File: src/rtl/cpu_types_pkg.sv
// rtl/cpu_types_pkg.sv - shared CPU bus types and memory arbiter constants
package cpu_types_pkg;

  // 32-bit bus word used for addresses and data
  typedef logic [31:0] word_t;

  // Memory arbiter FSM states
  typedef enum logic [1:0] {
    IDLE  = 2'd0,
    IBUSY = 2'd1,
    DBUSY = 2'd2,
    RESP  = 2'd3
  } arb_state_t;

  // Value returned to the requester when the RAM never acknowledges
  localparam word_t ARB_ERR_WORD = 32'hBAD1BAD1;

  // Default number of BUSY cycles tolerated before an access is aborted
  localparam int ARB_TIMEOUT = 64;

  // Width of the timeout counter; must hold ARB_TIMEOUT-1
  localparam int ARB_CTR_W = 7;

  // True while a RAM access is outstanding
  function automatic logic arb_busy(arb_state_t s);
    return (s == IBUSY) || (s == DBUSY);
  endfunction

endpackage

File: src/rtl/arb_timeout_ctr.sv
// rtl/arb_timeout_ctr.sv - saturating BUSY-cycle counter flagging a stuck RAM access
module arb_timeout_ctr #(
  parameter int W       = 7,
  parameter int TIMEOUT = 64
) (
  input  logic clk_i,
  input  logic rst_i,
  input  logic clr_i,
  input  logic en_i,
  output logic expired_o
);

  localparam logic [W-1:0] LAST = W'(TIMEOUT - 1);
  localparam logic [W-1:0] MAX  = {W{1'b1}};

  logic [W-1:0] cnt_q;

  // Count enabled cycles, hold at the top value, restart whenever cleared
  always_ff @(posedge clk_i or posedge rst_i) begin
    if (rst_i) begin
      cnt_q <= '0;
    end else if (clr_i) begin
      cnt_q <= '0;
    end else if (en_i && (cnt_q != MAX)) begin
      cnt_q <= cnt_q + W'(1);
    end
  end

  // Expiry is only meaningful while the access is being timed
  assign expired_o = en_i && (cnt_q == LAST);

endmodule

File: src/rtl/mem_arbiter.sv
// rtl/mem_arbiter.sv - single-port RAM arbiter between instruction fetch and data ports
module mem_arbiter
  import cpu_types_pkg::*;
#(
  parameter int    TIMEOUT  = ARB_TIMEOUT,
  parameter word_t ERR_WORD = ARB_ERR_WORD
) (
  input  logic  CLK,
  input  logic  RST,
  input  logic  iREN,
  input  word_t iaddr,
  output word_t iload,
  output logic  ihit,
  input  logic  dREN,
  input  logic  dWEN,
  input  word_t daddr,
  input  word_t dstore,
  output word_t dload,
  output logic  dhit,
  output logic  ram_ren,
  output logic  ram_wen,
  output word_t ram_addr,
  output word_t ram_store,
  input  word_t ram_load,
  input  logic  ram_ack,
  output logic  err
);

  arb_state_t state_q;
  logic       last_was_d_q;
  logic       gnt_is_d_q;
  logic       ram_ren_q;
  logic       ram_wen_q;
  word_t      ram_addr_q;
  word_t      ram_store_q;
  word_t      resp_q;
  logic       err_q;

  logic       d_req;
  logic       gnt_d_d;
  logic       gnt_i_d;
  logic       busy;
  logic       expired;

  // Grant choice in IDLE: data first unless it won last time and fetch is waiting
  always_comb begin
    d_req   = dREN | dWEN;
    gnt_d_d = d_req && (!iREN || !last_was_d_q);
    gnt_i_d = iREN && !gnt_d_d;
  end

  assign busy = arb_busy(state_q);

  arb_timeout_ctr #(
    .W       (ARB_CTR_W),
    .TIMEOUT (TIMEOUT)
  ) u_timeout (
    .clk_i     (CLK),
    .rst_i     (RST),
    .clr_i     (!busy),
    .en_i      (busy),
    .expired_o (expired)
  );

  // Arbiter FSM: latch the winning request, hold RAM signals until ack or timeout
  always_ff @(posedge CLK or posedge RST) begin
    if (RST) begin
      state_q      <= IDLE;
      last_was_d_q <= 1'b0;
      gnt_is_d_q   <= 1'b0;
      ram_ren_q    <= 1'b0;
      ram_wen_q    <= 1'b0;
      ram_addr_q   <= '0;
      ram_store_q  <= '0;
      resp_q       <= '0;
      err_q        <= 1'b0;
    end else begin
      case (state_q)
        IDLE: begin
          if (gnt_d_d) begin
            state_q      <= DBUSY;
            last_was_d_q <= 1'b1;
            gnt_is_d_q   <= 1'b1;
            ram_addr_q   <= daddr;
            ram_store_q  <= dstore;
            // A simultaneous read+write request is serviced as a write
            ram_wen_q    <= dWEN;
            ram_ren_q    <= !dWEN;
          end else if (gnt_i_d) begin
            state_q      <= IBUSY;
            last_was_d_q <= 1'b0;
            gnt_is_d_q   <= 1'b0;
            ram_addr_q   <= iaddr;
            ram_store_q  <= '0;
            ram_wen_q    <= 1'b0;
            ram_ren_q    <= 1'b1;
          end
        end
        IBUSY, DBUSY: begin
          // An ack on the expiry cycle still counts as a normal completion
          if (ram_ack) begin
            resp_q    <= ram_load;
            ram_ren_q <= 1'b0;
            ram_wen_q <= 1'b0;
            state_q   <= RESP;
          end else if (expired) begin
            resp_q    <= ERR_WORD;
            err_q     <= 1'b1;
            ram_ren_q <= 1'b0;
            ram_wen_q <= 1'b0;
            state_q   <= RESP;
          end
        end
        RESP: begin
          state_q <= IDLE;
        end
        default: begin
          state_q <= IDLE;
        end
      endcase
    end
  end

  assign ram_ren   = ram_ren_q;
  assign ram_wen   = ram_wen_q;
  assign ram_addr  = ram_addr_q;
  assign ram_store = ram_store_q;
  assign err       = err_q;

  // Both ports see the same response word; only the matching hit qualifies it
  assign iload = resp_q;
  assign dload = resp_q;

  // A requester that dropped its request (flush) gets no completion pulse
  assign ihit = (state_q == RESP) && !gnt_is_d_q && iREN;
  assign dhit = (state_q == RESP) &&  gnt_is_d_q && d_req;

endmodule

File: config.mk
export PLATFORM = ihp-sg13g2
export DESIGN_NAME = mem_arbiter
export DESIGN_NICKNAME = d
export VERILOG_FILES = /design/src/rtl/cpu_types_pkg.sv /design/src/rtl/arb_timeout_ctr.sv /design/src/rtl/mem_arbiter.sv
export SDC_FILE = /design/constraint.sdc
export NUM_CORES = 1
export LEC_CHECK = 0
export BUFFER_PORTS_ARGS = -buffer_cell sg13g2_buf_2
export CAP_MARGIN = 10
export CELL_PAD_IN_SITES_DETAIL_PLACEMENT = 1
export CELL_PAD_IN_SITES_GLOBAL_PLACEMENT = 2
export CORE_MARGIN = 22
export CORE_UTILIZATION = 30
export DETAILED_ROUTE_END_ITERATION = 8
export HOLD_SLACK_MARGIN = 0.08
export PLACE_DENSITY_LB_ADDON = 0.1
export REMOVE_ABC_BUFFERS = 1
export SLEW_MARGIN = 20
export SYNTH_ARGS = -nofsm -noshare
export SYNTH_HDL_FRONTEND = slang
export SYNTH_SLANG_ARGS = --single-unit
export TNS_END_PERCENT = 5
File: constraint.sdc
create_clock -name CLK -period 2.7 [get_ports CLK]
set_clock_uncertainty 0.15 [all_clocks]
set_input_delay 0 -clock CLK [delete_from_list [all_inputs] [get_ports CLK]]
set_output_delay 0 -clock CLK [all_outputs]
set_load 0.1 [all_outputs]
# After elaboration in Yosys (flattened, before gate mapping)

Cells that the tools add are included.

Bits in registers: 109
Bits in latches: 0
RAM bits: 0
Bits in read-only memories: 0
Input port bits: 134
Output and inout bits: 133
Word-level logic and storage cells: 66
Memories kept: 0

$add $sub $neg: 1
Multipliers: 0
Div/mod/pow operators: 0
Order comparisons: 0
Equal/unequal tests: 8
Shift operators: 0
Muxes and demuxes: 22
Bitwise logic cells: 2
Reductions and logical operators: 24

Operators with widths:

| kind                                                            | count |
|---|---|
| 32-bit 2-to-1 mux                                               | 6 |
| 7-bit 2-to-1 mux                                                | 2 |
| 1-bit logical AND                                               | 8 |
| 2-bit 2-to-1 mux                                                | 4 |
| 7-bit by 1-bit adder with 7-bit output, second input constant   | 1 |
| 7-bit by 6-bit == test with 1-bit output, second input constant | 1 |
| 1-bit 2-to-1 mux                                                | 7 |
| 7-bit != test, second input constant                            | 1 |
| 3-bit != test, second input constant                            | 2 |
| 2-bit one-hot mux with 3 select lines                           | 1 |
| 2-bit AND reduction                                             | 3 |
| 3-bit AND reduction                                             | 2 |
| 2-bit nonzero test                                              | 3 |
| 2-bit == test, second input constant                            | 2 |
| 1-bit logical NOT                                               | 4 |
| 1-bit one-hot mux with 2 select lines                           | 2 |
| 2-bit by 1-bit == test with 1-bit output, second input constant | 1 |
| 2-bit logical NOT                                               | 1 |
| 1-bit logical OR                                                | 2 |
| 2-bit by 1-bit != test with 1-bit output, second input constant | 1 |
| 2-bit OR reduction                                              | 1 |
| 1-bit inverter                                                  | 1 |
| 1-bit bitwise OR                                                | 1 |

# Depth between registers and ports, before layout

Gate-level depths: netlist (run 1).

Depth after elaboration: 8
Gate-level depth with buffers: 7
Mapped depth without buffers: 4

# Hierarchy

A second synthesis (run 1) with hierarchy kept.

Cell total of the unflattened synthesis: 437
Area total of the unflattened synthesis: 9,108.8 um2

By module, submodules not included:

| module          | instances | cells an instance | area an instance (um2) | seq. area each (um2) |
|---|---|---|---|---|
| mem_arbiter     | 1         | 401               | 8,482.8                | 4,996.9 |
| arb_timeout_ctr | 1         | 36                | 626.0                  | 342.9 |

# Worst setup path before layout (run 1)

Ideal clock, no wire load.

Path type: reg-to-reg
From: reg u_timeout.cnt_q[0]
To: reg resp_q[1] (netlist: dload[1])
Setup time: 121 ps
Data arrival time: 897 ps
Data required time: 2,429 ps
Path slack: 1,532 ps
Cell stages (with the launch flop): 7
Path buffers: 2
Clock period less this slack: 1,168 ps
Path through: dfrbpq_1 -> nand3_1 -> nor4_2 -> o21ai_1 -> buf_4 -> buf_8 -> a21o_1

Cells in the longest elaborated chain, start to end: 4

RTL lines:

| what                                     | RTL line              | text |
|---|---|---|
| start, declared                          | arb_timeout_ctr.sv:16 | `logic [W-1:0] cnt_q;` |
| start signal, assigned                   | arb_timeout_ctr.sv:25 | `cnt_q <= cnt_q + W'(1);` |
| 7-bit by 6-bit == test with 1-bit output | arb_timeout_ctr.sv:30 | `assign expired_o = en_i && (cnt_q == LAST);` |
| 1-bit logical AND                        | arb_timeout_ctr.sv:30 |  |
| 2-bit nonzero test (no line)             | --                    |  |
| 2-bit AND reduction (no line)            | --                    |  |
| end signal, assigned                     | mem_arbiter.sv:102    | `resp_q <= ram_load;` |
| end, declared                            | mem_arbiter.sv:36     | `word_t resp_q;` |

Every way passes these cells.
A chain may end at the register's enable or synchronous reset.

# Worst setup path after layout (run 1)

From: reg state_q[0]
To: reg resp_q[26] (netlist: dload[26])

Cells in the longest elaborated chain, start to end: 5
Elaborated cells between the ends (all ways): 7
Those cells by class: eq/ne: 2; reduce/logical: 5

RTL lines:

| what                                                                             | RTL line                               | text |
|---|---|---|
| start, declared                                                                  | mem_arbiter.sv:29                      | `arb_state_t state_q;` |
| start signal, assigned                                                           | mem_arbiter.sv:68                      | `state_q <= IDLE;` |
| start signal, assigned                                                           | mem_arbiter.sv:81                      | `state_q <= DBUSY;` |
| start signal, assigned                                                           | mem_arbiter.sv:90                      | `state_q <= IBUSY;` |
| 2-bit by 1-bit == test with 1-bit output / 2-bit == test (equally long branches) | cpu_types_pkg.sv:26, mem_arbiter.sv:78 |  |
| 1-bit logical OR                                                                 | cpu_types_pkg.sv:26                    | `return (s == IBUSY) \|\| (s == DBUSY);` |
| 1-bit logical AND                                                                | arb_timeout_ctr.sv:30                  |  |
| 2-bit nonzero test (no line)                                                     | --                                     |  |
| 2-bit AND reduction (no line) *                                                  | --                                     |  |

Mark *: on every way between the ends. The rest lies on a longest branch, timed or not.

==> results of run 1 <==
==> cell families after synthesis <==
| group | share of synthesized area |
|---|---|
| muxes | 0.134 |
| buffers and inverters | 0.105 |
| AOI/OAI and AO/OA | 0.106 |
| DFF | 0.605 |
| xor gates and xnor gates | 0.00329 |
| and+or+nand+nor | 0.0475 |
==> per-layer routing <==
| metal | share of wire | vias up |
|---|---|---|
| Metal1 | - | 2399 |
| Metal2 | 0.57 | 2137 |
| Metal5 | 0 | - |
| Metal4 | 0.0086 | 0 |
| Metal3 | 0.42 | 21 |
==> per-stage QoR <==
step / hold slack (ns) / total power, mW / util / cells / cell area (µm²)
2_1_floorplan: -0.0395 / 7.43 / - / 380 / 8310
6_report: 0.104 / 10.1 / 0.495 / 871 / 14400
4_1_cts: -0.154 / 10.2 / 0.486 / 855 / 14200
3_3_place_gp: 0.0266 / 8.48 / 0.379 / 692 / 11100
5_1_grt: 0.0898 / 10.5 / 0.495 / 871 / 14400
3_5_place_dp: 0.0284 / 8.52 / 0.379 / 692 / 11100
==> layout by cell type (no fill, tap or decap), drive strengths merged <==
cell	instances
a21o	17
a21oi	8
a221oi	1
a22oi	52
and2	16
and3	2
and4	3
buf	329
dfrbpq	109
dlygate4sd3	159
inv	77
mux2	65
nand2	4
nand3	3
nor2	10
nor3	3
nor4	2
o21ai	8
or2	1
xnor2	1
xor2	1
==> cell type report <==
cell class                 count  share of cell area
sequential                   109               0.370
clock inverter                 3             0.00113
timing repair buffer         471               0.371
clock buffer                  17              0.0520
inverter                      74              0.0279
multi-input combinational    197               0.178
==> worst max-delay path: cells and delay by family, from the launching register on <==
family | cells | cell delay (ns)
and+or+nand+nor | 2 | 0.28
AOI/OAI and AO/OA | 1 | 0.10
DFF | 1 | 0.25
xor gates and xnor gates | 1 | 0.32
buffers and inverters | 2 | 0.74
==> what timing repair did <==
item                      CTS  global route
setup buffers               0             0
hold buffers              143            16
hold endpoints to repair  125            32
==> sequential cells by signal, indices dropped and copies added, names as in the netlist <==
| register | count |
|---|---|
| ram_ren | 1 |
| state_q | 2 |
| u_timeout.cnt_q | 7 |
| err | 1 |
| ram_addr | 32 |
| dload | 32 |
| ram_store | 32 |
| gnt_is_d_q | 1 |
| ram_wen | 1 |
==> power by group <==
| group | switching [mW] | internal (mW) |
|---|---|---|
| registers | 0.300 | 3.19 |
| clock network | 0.450 | 0.890 |
| logic | 3.94 | 1.34 |
| total | 4.69 | 5.42 |
==> how the worst max path moves through the flow <==
stage,slack (ns),start,end,depth (start not counted)
3_3_place_gp,0.98,dWEN,ram_addr[9]$_DFFE_PP0P_,6
3_5_place_dp,0.96,dWEN,ram_addr[9]$_DFFE_PP0P_,6
4_1_cts,0.71,state_q[0]$_DFFE_PP0P_,dload[26]$_DFFE_PP0P_,6
5_1_grt,0.65,state_q[0]$_DFFE_PP0P_,dload[26]$_DFFE_PP0P_,6
6_report,0.75,state_q[0]$_DFFE_PP0P_,dload[26]$_DFFE_PP0P_,6
2_1_floorplan,-0.04,dREN,ram_addr[0]$_DFFE_PP0P_,3
==> results.sh, run 1 <==
export IMPL_hold_end="ram_store[25]$_DFFE_PP0P_"
export IMPL_first_global_vias=5097
export IMPL_seqCellArea_um2=5340
export IMPL_vias=4557
export IMPL_dieArea_um2=46500
export IMPL_finalSetupTns_ns=0
export IMPL_max_cap_viol_count=0
export IMPL_criticalPathCategory="reg -> reg"
export IMPL_r2r_start="state_q[0]$_DFFE_PP0P_"
export IMPL_cp_end_kind="register"
export IMPL_synth_top_cell_area_share=0.605
export IMPL_cts_tree="built"
export IMPL_power_density_nw_per_um2=701
export IMPL_timing_final_crit_period_ns=1.95
export IMPL_grt_setup_unrepaired="false"
export IMPL_fp_dieH_um=216
export IMPL_crit_path_max_fanout=7
export IMPL_n_fill_cell=1878
export IMPL_tapCellCount=0
export IMPL_portBuffers=266
export IMPL_drt_wl_total_mm=27.6
export IMPL_setup_violations=0
export IMPL_syn_to_final_growth_pct=63.3
export IMPL_synth_cell_types=26
export IMPL_use_metal2=0.202
export IMPL_drv_fanout=1
export IMPL_crit_slowest_cell="dlygate4sd3_1"
export IMPL_critPathLaunchType="register"
export IMPL_ys_ff_latch=109
export IMPL_clk_latency_ns=0.30
export IMPL_hold_viol_final=0
export IMPL_pre_cts_slack_ns=0.961
export IMPL_crit_top_cell="dlygate4sd3_1"
export IMPL_antenna_found_initial=0
export IMPL_worstPathCellList="xnor2_1, nor2_2, and2_1, dlygate4sd3_1, a21o_1, dlygate4sd3_1"
export IMPL_worst_slack_ns=0.745
export IMPL_synth_common_cells="dfrbpq_1 (109), inv_1 (74), mux2_1 (65)"
export IMPL_wl_per_cell_um=31.7
export IMPL_drt_iter0_markers=102
export IMPL_status="finished with violations"
export IMPL_min_period_over_period=0.724
export IMPL_wl_metal3_mm=11.6
export IMPL_routabilityCongestion=0.558
export IMPL_max_slew_margin=0.794
export IMPL_r2r_cells=6
export IMPL_vdd_ir_drop_worst_mv=19.6
export IMPL_dr_wl_metal4_um=236
export IMPL_start_util=0.303
export IMPL_fin_nets=1004
export IMPL_r2r_end="dload[26]$_DFFE_PP0P_"
export IMPL_grt_usage=0.0773
export IMPL_leakage_nw=983
export IMPL_io_pins=267
export IMPL_syn_area_per_cell_um2=20.3
export IMPL_whs_path_depth=4
export IMPL_max_stage_delay_ns=0.37
export IMPL_viasPerCell=5.23
export IMPL_holdCritStartpoint="dstore[25]"
export IMPL_synth_cells=435
export IMPL_die_x_um=216
export IMPL_yosysTopAreaCell="dfrbpq_1"
export IMPL_clockRootBuffer="buf_8"
export IMPL_clk_pin_slew_ns=0.03
export IMPL_tightest_slew_ns=0.515
export IMPL_cts_sinks=109
export IMPL_drv_slew=0
export IMPL_ys_flop_type="dfrbpq_1"
export IMPL_use_metal3=0.115
export IMPL_dr_pass1_iters=4
export IMPL_violations="fanout limit"
export IMPL_worstPathArrival_ns=1.99
export IMPL_metal4_usage=0.00243
export IMPL_htreeDepth=4
export IMPL_grt_ovfl_total=0
export IMPL_synth_top_cells_by_area="dfrbpq_1 (60%), mux2_1 (13%), a22oi_1 (6.4%), inv_1 (4.6%), buf_1 (3.0%)"
export IMPL_row_count=45
export IMPL_regToRegSetupSlack_ns=0.75
export IMPL_drive_gt1_frac=0.328
export IMPL_drc=0
export IMPL_core_area_um2=29100
export IMPL_clockBufferDepth=2
export IMPL_multiInputGateArea_um2=2570
export IMPL_synth_warnings=1
export IMPL_netlist_area_um2=8830
export IMPL_grt_max_degree=17
export IMPL_crit_required_ns=2.73
export IMPL_synth_most_common_cell="dfrbpq_1"
export IMPL_hpwl_mm=21.3
export IMPL_post_cts_resized=0
export IMPL_seq_area_frac_synth=0.605
export IMPL_busiest_layer="Metal2"
export IMPL_cts_buffers=17
export IMPL_timing_fmax_mhz=512
export IMPL_min_path_type="in -> reg"
export IMPL_wl_metal2_mm=15.7
export IMPL_antenna_diode_count=0
export IMPL_ant_nets=0
export IMPL_grt_pass1_wl_mm=39.3
Power figures use the tool's default switching activity.
==> inputs of run 2 (changes only) <==
Settings changed: CORE_UTILIZATION 30 to 27.
Clock period 2.7 ns to 1.58 ns, I/O delays scaled along.
==> results.sh, run 2 (synthesis gave the netlist of run 1 again) <==
export IMPL_status="finished with violations"
export IMPL_violations="fanout limit"
export IMPL_routabilityCongestion=0.583
export IMPL_crit_required_ns=1.61
export IMPL_crit_top_cell="dlygate4sd3_1"
export IMPL_r2r_cells=6
export IMPL_post_route_util=0.451
export IMPL_grt_usage=0.0720
export IMPL_io_pins=267
export IMPL_crit_path_max_fanout=4
export IMPL_row_count=47
export IMPL_drt_iter0_markers=188
export IMPL_setup_violations=0
export IMPL_crit_slowest_cell="dlygate4sd3_1"
export IMPL_antenna_found_initial=0
export IMPL_mostFrequentLayoutCell="buf_2"
export IMPL_start_util=0.275
export IMPL_grt_pass1_wl_mm=40.2
export IMPL_drc=0
export IMPL_timing_final_crit_period_ns=1.48
export IMPL_regToRegSetupSlack_ns=0.12
export IMPL_cts_sinks=109
export IMPL_grt_setup_unrepaired="true"
export IMPL_max_slew_margin=0.891
export IMPL_min_period_over_period=0.938
export IMPL_r2r_end="ram_addr[20]$_DFFE_PP0P_"
export IMPL_worstPathArrival_ns=1.51
export IMPL_vdd_ir_drop_worst_mv=32.5
export IMPL_power_density_nw_per_um2=1190
export IMPL_grt_max_degree=17
export IMPL_grt_ovfl_total=0
export IMPL_layout_common_cells="buf_2 (274), dlygate4sd3_1 (151), dfrbpq_1 (109)"
export IMPL_fp_dieH_um=225
export IMPL_clk_pin_slew_ns=0.03
export IMPL_drt_wl_total_mm=27.2
export IMPL_cts_tree="built"
export IMPL_criticalPathCategory="in -> reg"
export IMPL_leakage_nw=1170
export IMPL_timing_fmax_mhz=675
export IMPL_cp_startpoint="dWEN"
export IMPL_syn_to_final_growth_pct=63.8
export IMPL_critPathLaunchType="primary input"
export IMPL_worstPathCellList="dlygate4sd3_1, buf_2, nor2_1, o21ai_1, dlygate4sd3_1, a22oi_1, dlygate4sd3_1"
export IMPL_hold_slack_ns=0.106
export IMPL_core_area_um2=32100
export IMPL_ant_nets=0
export IMPL_clk_latency_ns=0.30
export IMPL_drv_slew=0
export IMPL_fin_nets=1010
export IMPL_max_stage_delay_ns=0.39
export IMPL_tightest_slew_ns=0.273
export IMPL_clockBufferDepth=2
export IMPL_dieArea_um2=50600
export IMPL_cp_endpoint="state_q[0]$_DFFE_PP0P_"
export IMPL_cp_end_kind="register"
export IMPL_max_cap_viol_count=0
export IMPL_hpwl_mm=21.6
export IMPL_htreeDepth=4
export IMPL_tapCellCount=0
export IMPL_n_fill_cell=2107
export IMPL_drv_fanout=1
export IMPL_die_x_um=225
export IMPL_r2r_start="gnt_is_d_q$_DFFE_PP0P_"
export IMPL_viasPerCell=5.20
export IMPL_hold_viol_final=0
export IMPL_first_global_vias=5139
export IMPL_wl_per_cell_um=31.0
export IMPL_dr_pass1_iters=4
export IMPL_antenna_diode_count=0
export IMPL_cts_buffers=17
export IMPL_clockRootBuffer="buf_8"
export IMPL_portBuffers=266
export IMPL_vias=4564
export IMPL_min_path_type="in -> reg"
export IMPL_drive_gt1_frac=0.341
[run 2: cell type report]
cell class | count | area, µm² | area share
clock inverters | 3 | 16.3 | 0.00113
multi-input cells | 197 | 2570 | 0.178
clock buffers | 17 | 749 | 0.0518
flip-flops and latches | 109 | 5340 | 0.369
repair buffers | 477 | 5390 | 0.372
inverters | 74 | 403 | 0.0278
[run 2: stage by stage]
stage / power, mW / setup TNS [ns] / worst slack [ns] / cells / instance area (µm²)
floorplan: 12.7 / -145.40 / -1.16 / 380 / 8310
global placement: 14.6 / 0 / 0.210 / 703 / 11200
detailed placement: 14.7 / 0 / 0.112 / 703 / 11200
CTS: 17.3 / 0 / 0.0172 / 868 / 14300
global route: 17.9 / -0.00151 / -0.00151 / 877 / 14500
finish: 17.2 / 0 / 0.0986 / 877 / 14500
[run 2: what timing repair did]
action | CTS | global route
hold buffers | 145 | 6
endpoints found under the hold margin | 111 | 6
setup endpoints to repair | 0 | 9
resized for setup | 0 | 2
setup buffers | 0 | 3
[run 2: how the worst min path moves through the flow]
stage                             from                         to  slack, ns  cells past startpoint
after floorplan            ram_load[0]       dload[0]$_DFFE_PP0P_      -0.04                      2
after global placement    ram_load[31]      dload[31]$_DFFE_PP0P_       0.03                      3
after CTS                    daddr[10]   ram_addr[10]$_DFFE_PP0P_      -0.15                      3
after global routing        dstore[16]  ram_store[16]$_DFFE_PP0P_       0.09                      4
after detailed placement  ram_load[23]      dload[23]$_DFFE_PP0P_       0.03                      3
final                       dstore[30]  ram_store[30]$_DFFE_PP0P_       0.11                      4
[run 2: power by group]
part	internal, mW	switching (mW)
Combinational	2.22	6.72
Sequential	5.45	0.502
Clock	1.52	0.774
[run 2: layer usage]
layer,routed length (µm),part of all wire,track usage
Metal5,0,0,0
Metal4,106,0.0039,0
Metal3,10500,0.39,0.100
Metal2,16600,0.61,0.199
[run 2: worst max-delay path: cells and delay by family]
family	cells	cell delay [ns]
buffers and inverters	4	1.25
AND/OR/NAND/NOR	1	0.11
AO/OA/AOI/OAI	2	0.15
